## src/rtl/program_loader_if.sv

```systemverilog
// Byte-stream handshake into the program loader: one byte moves on each
// rising edge where in_valid and in_ready are both high.
interface program_loader_if;
  logic       in_valid;
  logic [7:0] in_data;
  logic       in_ready;

  modport master (output in_valid, output in_data, input  in_ready);
  modport slave  (input  in_valid, input  in_data, output in_ready);
endinterface

```

## src/rtl/program_loader.sv

```systemverilog
// Boot loader: parses a framed image (A5, LE32 length, payload, checksum),
// writes it byte-wise into core memory and releases the core only after verification.
//
// state | meaning
// IDLE  | hunting for the 0xA5 magic byte, core held in reset
// LEN   | shifting in the 4-byte little-endian length
// DATA  | writing payload bytes to addresses 0..N-1
// CSUM  | comparing the received checksum byte
// DONE  | image verified, core released (terminal until reset)
// ERR   | load aborted, core held in reset (terminal until reset)
module program_loader #(
  parameter int WIDTH          = 32,
  parameter int MEM_DEPTH      = 4096,
  parameter int TIMEOUT_CYCLES = 65535
) (
  input  logic             clock,
  input  logic             reset,
  program_loader_if.slave  stream,
  output logic             mem_en,
  output logic [WIDTH-1:0] mem_addr,
  output logic [WIDTH-1:0] mem_data,
  output logic             cpu_reset,
  output logic             done,
  output logic             error,
  output logic [WIDTH-1:0] bytes_loaded
);

  localparam int          TW      = $clog2(TIMEOUT_CYCLES + 1);
  localparam logic [31:0] MAX_LEN = MEM_DEPTH;
  localparam logic [TW-1:0] TIMER_LOAD = TW'(TIMEOUT_CYCLES);

  typedef enum logic [2:0] {
    S_IDLE, S_LEN, S_DATA, S_CSUM, S_DONE, S_ERR
  } state_t;

  state_t          state;
  logic [31:0]     len_val;
  logic [1:0]      len_cnt;
  logic [31:0]     idx;
  logic [7:0]      csum;
  logic [TW-1:0]   timer;

  logic            active;
  logic            xfer;
  logic [31:0]     len_next;
  logic [31:0]     idx_next;

  assign active          = (state == S_LEN) || (state == S_DATA) || (state == S_CSUM);
  assign stream.in_ready = !reset && (active || state == S_IDLE);
  assign xfer            = stream.in_valid && stream.in_ready;
  assign len_next        = {stream.in_data, len_val[31:8]};
  assign idx_next        = idx + 32'd1;

  always_ff @(posedge clock) begin
    if (reset) begin
      state        <= S_IDLE;
      len_val      <= '0;
      len_cnt      <= '0;
      idx          <= '0;
      csum         <= '0;
      timer        <= TIMER_LOAD;
      mem_en       <= 1'b0;
      mem_addr     <= '0;
      mem_data     <= '0;
      bytes_loaded <= '0;
      cpu_reset    <= 1'b1;
      done         <= 1'b0;
      error        <= 1'b0;
    end else begin
      mem_en <= 1'b0;
      if (active && !xfer) begin
        // Down-counting idle timer; terminal count aborts the frame.
        if (timer <= TW'(1)) begin
          state <= S_ERR;
          error <= 1'b1;
        end else begin
          timer <= timer - TW'(1);
        end
      end else if (xfer) begin
        timer <= TIMER_LOAD;
        case (state)
          S_IDLE: begin
            if (stream.in_data == 8'hA5) begin
              state        <= S_LEN;
              len_val      <= '0;
              len_cnt      <= '0;
              idx          <= '0;
              csum         <= '0;
              bytes_loaded <= '0;
            end
          end
          S_LEN: begin
            len_val <= len_next;
            len_cnt <= len_cnt + 2'd1;
            if (len_cnt == 2'd3) begin
              if (len_next > MAX_LEN) begin
                state <= S_ERR;
                error <= 1'b1;
              end else if (len_next == 32'd0) begin
                state <= S_CSUM;
              end else begin
                state <= S_DATA;
              end
            end
          end
          S_DATA: begin
            mem_en       <= 1'b1;
            mem_addr     <= WIDTH'(idx);
            mem_data     <= {{(WIDTH-8){1'b0}}, stream.in_data};
            csum         <= csum + stream.in_data;
            idx          <= idx_next;
            bytes_loaded <= WIDTH'(idx_next);
            if (idx_next == len_val) state <= S_CSUM;
          end
          S_CSUM: begin
            if (stream.in_data == csum) begin
              state     <= S_DONE;
              done      <= 1'b1;
              cpu_reset <= 1'b0;
            end else begin
              state <= S_ERR;
              error <= 1'b1;
            end
          end
          default: ;
        endcase
      end
    end
  end

endmodule

```

## src/flat_wrapper.sv

```systemverilog
// flat-port wrapper written by rule: the top's interface ports become plain ports
module program_loader_flat 
#(
  parameter int WIDTH          = 32,
  parameter int MEM_DEPTH      = 4096,
  parameter int TIMEOUT_CYCLES = 65535
)
  (clock, reset, mem_en, mem_addr, mem_data, cpu_reset, done, error, bytes_loaded, stream_in_valid, stream_in_data, stream_in_ready);
  program_loader_if stream_i ();
  input  logic clock;
  input  logic reset;
  output logic mem_en;
  output logic [WIDTH-1:0] mem_addr;
  output logic [WIDTH-1:0] mem_data;
  output logic cpu_reset;
  output logic done;
  output logic error;
  output logic [WIDTH-1:0] bytes_loaded;
  input wire logic [$bits(stream_i.in_valid)-1:0] stream_in_valid;
  input wire logic [$bits(stream_i.in_data)-1:0] stream_in_data;
  output wire logic [$bits(stream_i.in_ready)-1:0] stream_in_ready;
  assign stream_i.in_valid = stream_in_valid;
  assign stream_i.in_data = stream_in_data;
  assign stream_in_ready = stream_i.in_ready;
  program_loader #(.WIDTH(WIDTH), .MEM_DEPTH(MEM_DEPTH), .TIMEOUT_CYCLES(TIMEOUT_CYCLES)) u_core (.clock(clock), .reset(reset), .stream(stream_i), .mem_en(mem_en), .mem_addr(mem_addr), .mem_data(mem_data), .cpu_reset(cpu_reset), .done(done), .error(error), .bytes_loaded(bytes_loaded));
endmodule
```

## config.mk

```make
export PLATFORM = asap7
export DESIGN_NAME = program_loader_flat
export DESIGN_NICKNAME = d
export VERILOG_FILES = /design/src/rtl/program_loader_if.sv /design/src/rtl/program_loader.sv /design/src/flat_wrapper.sv
export SDC_FILE = /design/constraint.sdc
export NUM_CORES = 1
export LEC_CHECK = 0
export BUFFER_PORTS_ARGS = -buffer_cell BUFx2_ASAP7_75t_R
export CAP_MARGIN = 30
export CELL_PAD_IN_SITES_DETAIL_PLACEMENT = 1
export CELL_PAD_IN_SITES_GLOBAL_PLACEMENT = 1
export CORE_ASPECT_RATIO = 1.25
export CORE_MARGIN = 1.2
export CORE_UTILIZATION = 43
export CORNER = TC
export CTS_BUF_LIST = BUFx2_ASAP7_75t_R BUFx4_ASAP7_75t_R BUFx8_ASAP7_75t_R
export CTS_CLUSTER_DIAMETER = 20
export DETAILED_ROUTE_END_ITERATION = 16
export HOLD_SLACK_MARGIN = 12.0
export MAX_ROUTING_LAYER = M5
export PLACE_DENSITY_LB_ADDON = 0.1
export SYNTH_ARGS = -nofsm -noshare
export SYNTH_HDL_FRONTEND = slang
export SYNTH_SLANG_ARGS = --single-unit
export TNS_END_PERCENT = 5
```

## constraint.sdc

```tcl
# times in ps, capacitances in fF
create_clock -name clock -period 450 [get_ports clock]
set_input_delay 45 -clock clock [delete_from_list [all_inputs] [get_ports clock]]
set_output_delay 45 -clock clock [all_outputs]
set_load 1 [all_outputs]
```

==> out/qor.csv, run 1 <==
metric;value;unit
vias in the first global route;7987;
Worst path max stage delay;69;ps
crit path from;u_core.idx[4]$_SDFFE_PP0P_;
fmax;2260;MHz
overall power;679;uW
Rows;65;
Pwr per Cell Area;5500;mW/mm^2
CP Cell Sequence;OR5x2, OR4x2, BUFx3, OR3x2, AND3x1, OR5x1, OR5x1, OA211x2, AOI211x1;
warnings from Yosys;1;
Clock Pin Slew Worst Setup and Hold Paths;18;ps
worst-skew pair later-pin latency;80;ps
syn avg cell area;0.126;sq um
IO Count;112;
DRT iter0 DRCs;209;
Routed Antenna Nets;0;
CTS root buf;BUFx4;
simple-gate portion of the synthesized area;20.8;%
drt wl/cell;2.44;um
post-synthesis compound-gate area fraction;23.9;%
CP max-delay cell;OR5x2;
Hold Vio Cnt, Final;0;
CTS sink cnt;137;
asr flop ratio synth;0;%
DR DRC count;0;
All-Layer GR Usage;12.6;%
adder and majority gate portion of the synthesized area;1.11;%
placer congestion estimate;0.616;
Worst Path Max Fanout;7;
status;finished, final reports clean;
Ant. Diodes;0;
post-synth top area cell;DFFHQNx1;
Die Width;16.7;um
CP required;512;ps
Layout Skew;4.93;ps
Min Clock Period, post-route;442;ps
Setup crit end kind;flip-flop;
startpoint types;flip-flop;
GRT Residual Overflow;0;
largest net degree at the start of global routing;101;
hpwl dp;1990;um
most frequent cell after synthesis;DFFHQNx1;
cell repeated most along the worst path;OR5x1;
max-cap check violation count;0;
Pre-Repair DR Iteration Count;4;
share of cells above drive strength 1;38.0;%
HP Class;in -> reg;
Area Overhead vs Synth;12.2;%
Synth cell types;38;
first-pass GRT wire length;4190;um
vias after detailed routing;8128;
count of pins over their slew limit;0;
H-tree Lvls;4;
synth top area cells;DFFHQNx1 (36%), AO21x1 (5.6%), BUFx2 (5.0%);
largest family of logic cells by synthesized area;compound AO/OA/AOI/OAI gates;
xor and xnor area share after synthesis;7.60;%
final net count;988;
Final Cycle Share;98.1;%
via density per instance;7.30;
Yosys top cell area share;36.3;%
final setup fails;0;
Seq/Total Area, Yosys;36.3;%
IO buf count;87;
Crit Path Class;reg -> reg;
die area;339;sq um
CP arrival;504;ps
Longest Clk Path Bufs;2;
Hold Path Origin;stream_in_data[6];
final instance area;124;sq um
reg2reg setup slack;8;ps
flops & latches, synth;137;
top cells by count, synth;DFFHQNx1 (137), INVx1 (117), BUFx2 (75), AO21x1 (71), AND2x2 (58);
Main synth FF type;DFFHQNx1;
reg2reg start;u_core.idx[4]$_SDFFE_PP0P_;
Post-Synthesis Cells;875;
Die Ht;20.3;um
relative slew slack;43.3;%
CTS tree;built;
worst vdd ir;1.93;mV
Pleak;130;nW
dpl cell area;119;sq um
area of the mapped netlist;110;sq um
core footprint;250;sq um
setup repair after global routing missed its margin;false;
WL final;2710;um
cts bufs inserted;17;
Worst-Margin Slew;181;ps
fillers;1703;
Starting Density;44.0;%
where the power goes:
group | internal [mW] | leakage (nW) | switching [mW] | total [mW]
sequential | 0.361 | 29.8 | 0.000107 | 0.361
clock | 0.151 | 5.48 | 0.144 | 0.295
combinational | 0.00693 | 94.9 | 0.0164 | 0.0234
layout by cell type (no fill, tap or decap), types with 4 or more instances in the layout:
cell,instances
OR3x1,38
XOR2x2,18
TIELOx1,24
OR2x2,14
INVx1,116
AND4x1,13
OA21x2,30
AO32x1,12
BUFx2,97
OAI22x1,33
OR5x1,8
AND5x1,5
INVx3,4
BUFx8,18
FAx1,6
OA211x2,46
AO21x1,71
AO22x1,6
AND3x1,21
AOI21x1,13
AND2x2,58
NOR2x1,25
BUFx3,37
OR4x1,25
DFFHQNx1,137
NAND2x1,30
XNOR2x2,32
OAI21x1,13
metrics by stage:
step | setup TNS, ps | utilization, % | hold WS (ps) | instances | setup WS [ps]
floorplan | -9.76 | - | 50.0 | 898 | -9.24
global placement | -3.95 | 47.4 | 51.1 | 1071 | -3.95
detailed placement | -7.54 | 47.4 | 51.8 | 1071 | -5.86
CTS | 0 | 49.4 | 17.8 | 1112 | 5.70
global route | 0 | 49.4 | 16.3 | 1113 | 1.76
finish | 0 | 49.4 | 20.8 | 1113 | 8.43
critical path: cells and delay by family, from the launching register on:
kind | cells | cell delay (ps)
and+or+nand+nor | 6 | 287
AOI/OAI and AO/OA | 2 | 52
buffers and inverters | 1 | 31
DFF | 1 | 53
flip-flops by register name, summed over array words and instances, names as in the netlist:
register          cells
u_core.cpu_reset      1
u_core.csum           8
u_core.done           1
u_core.error          1
u_core.idx           32
u_core.len_cnt        2
u_core.len_val       32
u_core.mem_addr      32
u_core.mem_data       8
u_core.mem_en         1
u_core.state          3
u_core.timer         16
final cells by class:
| class | count | area [sq um] | share of cell area (%) |
|---|---|---|---|
| inverter | 117 | 5.13 | 4.15 |
| tap | 130 | 3.79 | 3.07 |
| clock buffer | 20 | 3.32 | 2.69 |
| timing repair buffer | 135 | 10.5 | 8.52 |
| multi-input combinational | 539 | 58.9 | 47.7 |
| sequential | 137 | 39.9 | 32.3 |
| tie | 24 | 1.05 | 0.849 |
| clock inverter | 11 | 0.889 | 0.720 |
path summary, 6_finish.rpt:
kind / end / cells after the start
min: u_core.mem_data[6]$_SDFFE_PP0P_ / 3
min reg2reg: u_core.timer[14]$_SDFFE_PP1P_ / 1
max reg2reg: u_core.state[0]$_SDFFE_PP0P_ / 9
max: u_core.state[0]$_SDFFE_PP0P_ / 9
cell families (layout without fill, tap and decap cells):
| logic type | after synthesis | after routing |
|---|---|---|
| AND/OR/NAND/NOR | 247 | 247 |
| XOR/XNOR | 52 | 52 |
| adder cells (fa/ha/maj) | 6 | 6 |
| buffers and inverters | 198 | 283 |
| other | 1 | 24 |
| AO/OA/AOI/OAI | 234 | 234 |
| flip-flops | 137 | 137 |
layer usage:
layer / global-route usage, % / vias up / wire [um]
M7: - / - / 0
M6: - / 0 / 0
M5: 2.51 / 0 / 88
M4: 2.29 / 92 / 173
M3: 21.6 / 383 / 1430
M2: 20.2 / 4523 / 1020
M1: - / 3130 / -
repair_timing:
action,CTS,global route
endpoints found under the hold margin,9,0
hold buffers,9,0
resized for setup,1,2
endpoints found under the setup margin,1,1
pin swaps,1,2
setup buffers,1,1
Note: power is estimated with default switching activity, not from simulation.
==> run 2, diff against run 1 <==
--- a/config.mk
+++ b/config.mk
@@ -5,6 +5,7 @@
 export SDC_FILE = /design/constraint.sdc
 export NUM_CORES = 1
 export LEC_CHECK = 0
+export ABC_AREA = 1
 export BUFFER_PORTS_ARGS = -buffer_cell BUFx2_ASAP7_75t_R
 export CAP_MARGIN = 30
 export CELL_PAD_IN_SITES_DETAIL_PLACEMENT = 1
==> run 2 against run 1 <==
Clock skew rose by 1.5 ps. Sequential cell count did not move. Sequential power hardly changed. Non-clock buffer count fell by 22. Global-route usage decreased by 0.48 points. Hold slack got worse by 3.9 ps. First-iteration DRC count fell by 34%. Synthesized area up 8.4%. Critical path depth grew 5. Via count is 3.7% higher.
==> out/qor.csv, run 2 <==
metric;value;unit;change
setup repair after global routing missed its margin;false;;
worst vdd ir;1.88;mV;-2.8%
xor and xnor area share after synthesis;3.53;%;-4.1 points
largest family of logic cells by synthesized area;simple AND/OR/NAND/NOR gates;;
overall power;681;uW;+0.32%
Worst R2R Path Depth;14;;+5
vias after detailed routing;8429;;+3.7%
relative slew slack;34.8;%;-8.5 points
IO Count;112;;unchanged
Worst-Margin Slew;208;ps;+27.1 ps
post-synth top area cell;DFFHQNx1;;
Ant. Diodes;0;;unchanged
Die Width;17.3;um;+3.5%
WL M2;1110;um;+9.4%
DRT iter0 DRCs;137;;-34%
simple-gate portion of the synthesized area;28.7;%;+7.9 points
Min Clock Period, post-route;416;ps;-25.8 ps
syn avg cell area;0.118;sq um;-6.0%
CP required;515;ps;+3 ps
area of the mapped netlist;119;sq um;+8.4%
H-tree Lvls;4;;unchanged
hold depth;3;;unchanged
CP Cell Sequence;NOR2x1, NAND2x1, NOR2x1, NAND2x1, INVx2, NAND2x1, AND3x1, NOR2x1, NAND3x1, NOR2x1, NAND2x1, OAI21x1, AND2x4, NOR2x2;;
DR WL M4;125;um;-28%
final net count;1118;;+13%
reg2reg start;u_core.idx[9]$_SDFFE_PP0P_;;
hold slack;16.9;ps;-3.88 ps
Seq/Total Area, Yosys;33.5;%;-2.8 points
Crit Path Class;reg -> reg;;
All-Layer GR Usage;12.1;%;-0.48 points
Rows;68;;+4.6%
adder and majority gate portion of the synthesized area;1.03;%;-0.086 points
commonest non-fill, non-tap cells in the layout;INVx1 (163), DFFHQNx1 (137), NOR2x1 (106);;
Post-Synthesis Cells;1009;;+15%
CTS sink cnt;137;;unchanged
HP Class;in -> reg;;
dpl cell area;127;sq um;+7.3%
largest registers;u_core.idx (32), u_core.len_val (32), u_core.mem_addr (32);;
vias in the first global route;8143;;+2.0%
fmax;2410;MHz;+6.2%
asr flop ratio synth;0;%;unchanged
CTS tree;built;;
Layout Skew;6.45;ps;+1.52 ps
count of pins over their slew limit;0;;unchanged
Synth cell types;38;;unchanged
Clock Pin Slew Worst Setup and Hold Paths;17;ps;about the same
via density per instance;6.75;;-7.6%
most frequent cell after synthesis;INVx1;;
commonest non-fill, non-tap cell in the layout;INVx1;;
reg2reg setup slack;34;ps;+26 ps
startpoint types;flip-flop;;
Pre-Repair DR Iteration Count;3;;-1
worst-skew pair later-pin latency;81;ps;about the same
post-synthesis compound-gate area fraction;22.8;%;-1.1 points
final setup fails;0;;unchanged
fillers;1954;;+15%
flops & latches, synth;137;;unchanged
Top delay family on crit path;simple AND/OR/NAND/NOR gates;;
Area Overhead vs Synth;10.8;%;
hold path endpoint;u_core.mem_data[0]$_SDFFE_PP0P_;;
hpwl dp;2090;um;+5.4%
Setup crit end kind;flip-flop;;
Final Cycle Share;92.4;%;-5.7 points
setup TNS;0;ps;unchanged
Worst path max stage delay;71;ps;+2 ps
Hold Vio Cnt, Final;0;;unchanged
share of cells above drive strength 1;33.5;%;-4.5 points
Hold Path Origin;stream_in_data[0];;
largest net degree at the start of global routing;118;;+17%
Pleak;131;nW;+0.54%
placer congestion estimate;0.611;;-0.80%
max-cap check violation count;0;;unchanged
Longest Clk Path Bufs;2;;unchanged
Die Ht;21.0;um;+3.6%
final instance area;132;sq um;+7.1%
warnings from Yosys;1;;unchanged
die area;364;sq um;+7.2%
CTS root buf;BUFx4;;
GRT Residual Overflow;0;;unchanged
M3 WL;1420;um;-0.77%
RR Endpoint;u_core.state[0]$_SDFFE_PP0P_;;
CP max-delay cell;DFFHQNx1;;
Worst Path Max Fanout;4;;-3
cts bufs inserted;17;;unchanged
core footprint;273;sq um;+9.0%
IO buf count;87;;unchanged
Pwr per Cell Area;5150;mW/mm^2;-6.3%
WL final;2760;um;+1.9%
first-pass GRT wire length;4260;um;+1.6%
Routed Antenna Nets;0;;unchanged
Critical Path Stages;14;;+5
top cells by count, synth;INVx1 (163), DFFHQNx1 (137), NOR2x1 (106), NAND2x1 (100), OA21x2 (97);;
synth top area cells;DFFHQNx1 (33%), OA21x2 (8.3%), NOR2x1 (7.8%);;
status;finished, final reports clean;;
DR DRC count;0;;unchanged
Worst Path Buf+Inv;1;;unchanged
drt wl/cell;2.21;um;-9.2%
Starting Density;43.8;%;-0.25 points
Main synth FF type;DFFHQNx1;;
CP arrival;481;ps;-23 ps
Yosys top cell area share;33.5;%;-2.8 points
==> run 2: logic make-up (layout without fill, tap and decap cells) <==
group / Yosys count / count (layout)
other cells: 1 / 24
flops: 137 / 137
buf+inv: 234 / 315
simple gates: 363 / 363
xor+xnor: 26 / 26
compound gates: 242 / 242
fa+ha+maj: 6 / 6
==> run 2: worst max path at each step <==
| stage | end | from | slack [ps] |
|---|---|---|---|
| floorplan | u_core.state[0]$_SDFFE_PP0P_ | u_core.idx[2]$_SDFFE_PP0P_ | 65 |
| global placement | u_core.state[0]$_SDFFE_PP0P_ | u_core.idx[9]$_SDFFE_PP0P_ | 39 |
| detailed placement | u_core.state[0]$_SDFFE_PP0P_ | u_core.idx[2]$_SDFFE_PP0P_ | 34 |
| CTS | u_core.state[0]$_SDFFE_PP0P_ | u_core.idx[2]$_SDFFE_PP0P_ | 33 |
| global route | u_core.state[0]$_SDFFE_PP0P_ | u_core.idx[2]$_SDFFE_PP0P_ | 17 |
| finish | u_core.state[0]$_SDFFE_PP0P_ | u_core.idx[9]$_SDFFE_PP0P_ | 34 |
==> run 2: report_power, final <==
group	internal, mW	switching [mW]	leakage, nW
logic	0.00776	0.0154	95.7
clock network	0.149	0.148	5.41
registers	0.361	0.000225	29.8
total	0.517	0.164	131
==> run 2: repair_timing <==
action,CTS,global route
resized for setup,0,0
endpoints found under the hold margin,14,0
setup buffers,0,0
hold buffers,13,0
==> run 2: metal layers <==
layer	vias to the layer above	part of all wire [%]	track usage, %
M4	91	4.5	1.78
M5	0	3.7	2.74
M3	309	51	20.2
M1	3357	-	-
M6	0	0	-
M2	4672	40	20.1
M7	-	0	-
==> run 2: cell type report <==
class                      instances  area [sq um]  share of cell area [%]
timing repair buffer             113          8.54                    6.46
sequential                       137          39.9                    30.2
clock inverter                    12         0.919                   0.694
tap                              136          3.97                    3.00
clock buffer                      19          3.25                    2.46
tie                               24          1.05                   0.793
inverter                         171          7.65                    5.79
multi-input combinational        637          67.0                    50.6
==> run 2: worst register-to-register path, delay by kind of cell, from the launching register on <==
kind | cells | stage delay (ps)
AOI/OAI and AO/OA | 1 | 21
buffers and inverters | 1 | 15
DFF | 1 | 71
and+or+nand+nor | 12 | 294
==> run 2: metrics by stage <==
| step | util (%) | setup slack [ps] | std cells |
|---|---|---|---|
| after floorplan | - | 65.3 | 1032 |
| after global placement | 46.7 | 38.8 | 1205 |
| after detailed placement | 46.7 | 33.7 | 1205 |
| after CTS | 48.5 | 33.2 | 1249 |
| after global routing | 48.5 | 17.2 | 1249 |
| final | 48.5 | 34.2 | 1249 |
==> run 3, diff against run 2 <==
==> constraint.sdc (replaced) <==
# times in ps, capacitances in fF
create_clock -name clock -period 350 [get_ports clock]
set_input_delay 35 -clock clock [delete_from_list [all_inputs] [get_ports clock]]
set_output_delay 35 -clock clock [all_outputs]
set_load 1 [all_outputs]
==> run 3 against run 2 <==
The run now ends with negative setup slack unresolved. Utilization grew 3.1 points. Critical path depth grew 1. Clock power grew 30%. Largest power group unchanged.
==> out/qor.csv, run 3 (synthesis results as in run 2) <==
metric;value;unit;change
HP Class;in -> reg;;
Routed Antenna Nets;0;;unchanged
vias after detailed routing;8850;;+5.0%
dpl cells;1292;;+7.2%
WL final;2810;um;+1.6%
Setup crit end kind;flip-flop;;
fin util;51.7;%;+3.1 points
Hold Vio Cnt, Final;0;;unchanged
Layout Skew;6.90;ps;+0.445 ps
overall power;883;uW;+30%
worst setup margin;-38.6;ps;-72.9 ps
Starting Density;43.8;%;unchanged
Die Ht;21.0;um;unchanged
Worst Path Max Fanout;2;;-2
startpoint types;flip-flop;;
largest net degree at the start of global routing;118;;unchanged
relative slew slack;30.3;%;-4.5 points
Pre-Repair DR Iteration Count;4;;+1
Rows;68;;unchanged
commonest non-fill, non-tap cell in the layout;INVx1;;
Pwr per Cell Area;6270;mW/mm^2;+22%
drt wl/cell;2.09;um;-5.3%
max-cap check violation count;0;;unchanged
CTS root buf;BUFx4;;
Clock Pin Slew Worst Setup and Hold Paths;18;ps;about the same
hpwl dp;2130;um;+1.7%
Die Width;17.3;um;unchanged
IO buf count;87;;unchanged
CP arrival;460;ps;-21 ps
vias in the first global route;8609;;+5.7%
final setup fails;5;;+5
All-Layer GR Usage;12.4;%;+0.34 points
Area Overhead vs Synth;18.0;%;
GRT Residual Overflow;0;;unchanged
Final Cycle Share;111;%;+19 points
largest registers;u_core.idx (32), u_core.len_val (32), u_core.mem_addr (32);;
via density per instance;6.60;;-2.2%
DRT iter0 DRCs;193;;+41%
cts bufs inserted;17;;unchanged
Min Clock Period, post-route;389;ps;-27.1 ps
CTS tree;built;;
status;finished, violations left;;
setup TNS;-152;ps;-152 ps
violated checks;negative setup slack;;
worst-skew pair later-pin latency;83;ps;+2 ps
IO Count;112;;unchanged
Pleak;150;nW;+15%
final net count;1209;;+8.1%
fmax;2570;MHz;+7.0%
setup repair after global routing missed its margin;true;;
worst slack at placement;-44.7;ps;-78.4 ps
DR DRC count;0;;unchanged
CP required;421;ps;-94 ps
Longest Clk Path Bufs;2;;unchanged
post-route insts no fill;1341;;+7.4%
core footprint;273;sq um;unchanged
commonest non-fill, non-tap cells in the layout;INVx1 (162), DFFHQNx1 (137), BUFx2 (106);;
placer congestion estimate;0.644;;+5.4%
die area;364;sq um;unchanged
H-tree Lvls;4;;unchanged
worst vdd ir;2.30;mV;+22%
Crit Path Class;reg -> reg;;
count of pins over their slew limit;0;;unchanged
first-pass GRT wire length;4400;um;+3.3%
CTS sink cnt;137;;unchanged
Ant. Diodes;0;;unchanged
Post-CTS Setup Bufs;0;;unchanged
Worst-Margin Slew;223;ps;+14.5 ps
share of cells above drive strength 1;38.8;%;+5.2 points
==> run 3: cell types whose count changed in the layout (fill, tap and decap cells not counted), moves of 2 or more <==
cell    change
BUFx3      +79
INVx4       +3
INVx2       -4
BUFx8       -2
BUFx6f      +7
BUFx2       +6
INVx6       +2
==> run 3: path summary, 6_finish.rpt <==
| path | end | cells past startpoint | slack, ps | from |
|---|---|---|---|---|
| setup / recovery | u_core.csum[7]$_SDFFE_PP0P_ | 15 | -39 | u_core.csum[0]$_SDFFE_PP0P_ |
| hold / removal | u_core.len_val[30]$_SDFFE_PP0P_ | 4 | 19 | stream_in_data[6] |
| setup reg to reg | u_core.csum[7]$_SDFFE_PP0P_ | 15 | -39 | u_core.csum[0]$_SDFFE_PP0P_ |
| hold reg to reg | u_core.timer[7]$_SDFFE_PP1P_ | 1 | 53 | u_core.timer[7]$_SDFFE_PP1P_ |
==> run 3: final cells by class <==
type / instances / area [sq um]
clock inverter: 13 / 1.20
fill: 2045 / 132
tap: 136 / 3.97
multi-input combinational: 637 / 67.0
clock buffer: 19 / 3.05
inverter: 171 / 7.67
sequential: 137 / 39.9
timing repair buffer: 204 / 17.0
tie: 24 / 1.05
==> run 3: worst max-delay path: stages, from the launching register on <==
cell	delay, ps
DFFHQNx1	56
INVx1	15
NAND2x1	17
FAx1	20
INVx1	17
FAx1	24
FAx1	28
INVx1	18
FAx1	23
INVx1	17
FAx1	29
FAx1	31
INVx1	15
OA21x2	22
OA21x2	21
OA211x2	24
==> run 3: where the power goes <==
group,leakage [nW],switching [mW],total [mW],internal [mW]
clock,5.51,0.203,0.387,0.184
sequential,29.8,0.000259,0.464,0.463
combinational,115,0.0205,0.0328,0.0121
==> run 3: repair_timing <==
item                                    4_1_cts  5_1_grt
endpoints found under the hold margin        18        1
hold buffers                                 16        1
resized for setup                             2        0
endpoints found under the setup margin        5        6
pin swaps                                     5        1
==> run 3: per-layer routing <==
metal  GRT usage, %  wire length (um)
M7                -                 0
M6                -                 0
M3             21.0              1460
M5             3.07               110
M4             2.08               109
M2             20.0              1130
==> run 3: metrics by stage <==
stage	area (sq um)	hold slack (ps)
after floorplan	120	45.8
after global placement	135	52.2
after detailed placement	135	54.0
after CTS	141	13.1
after global routing	141	12.3
final	141	18.7
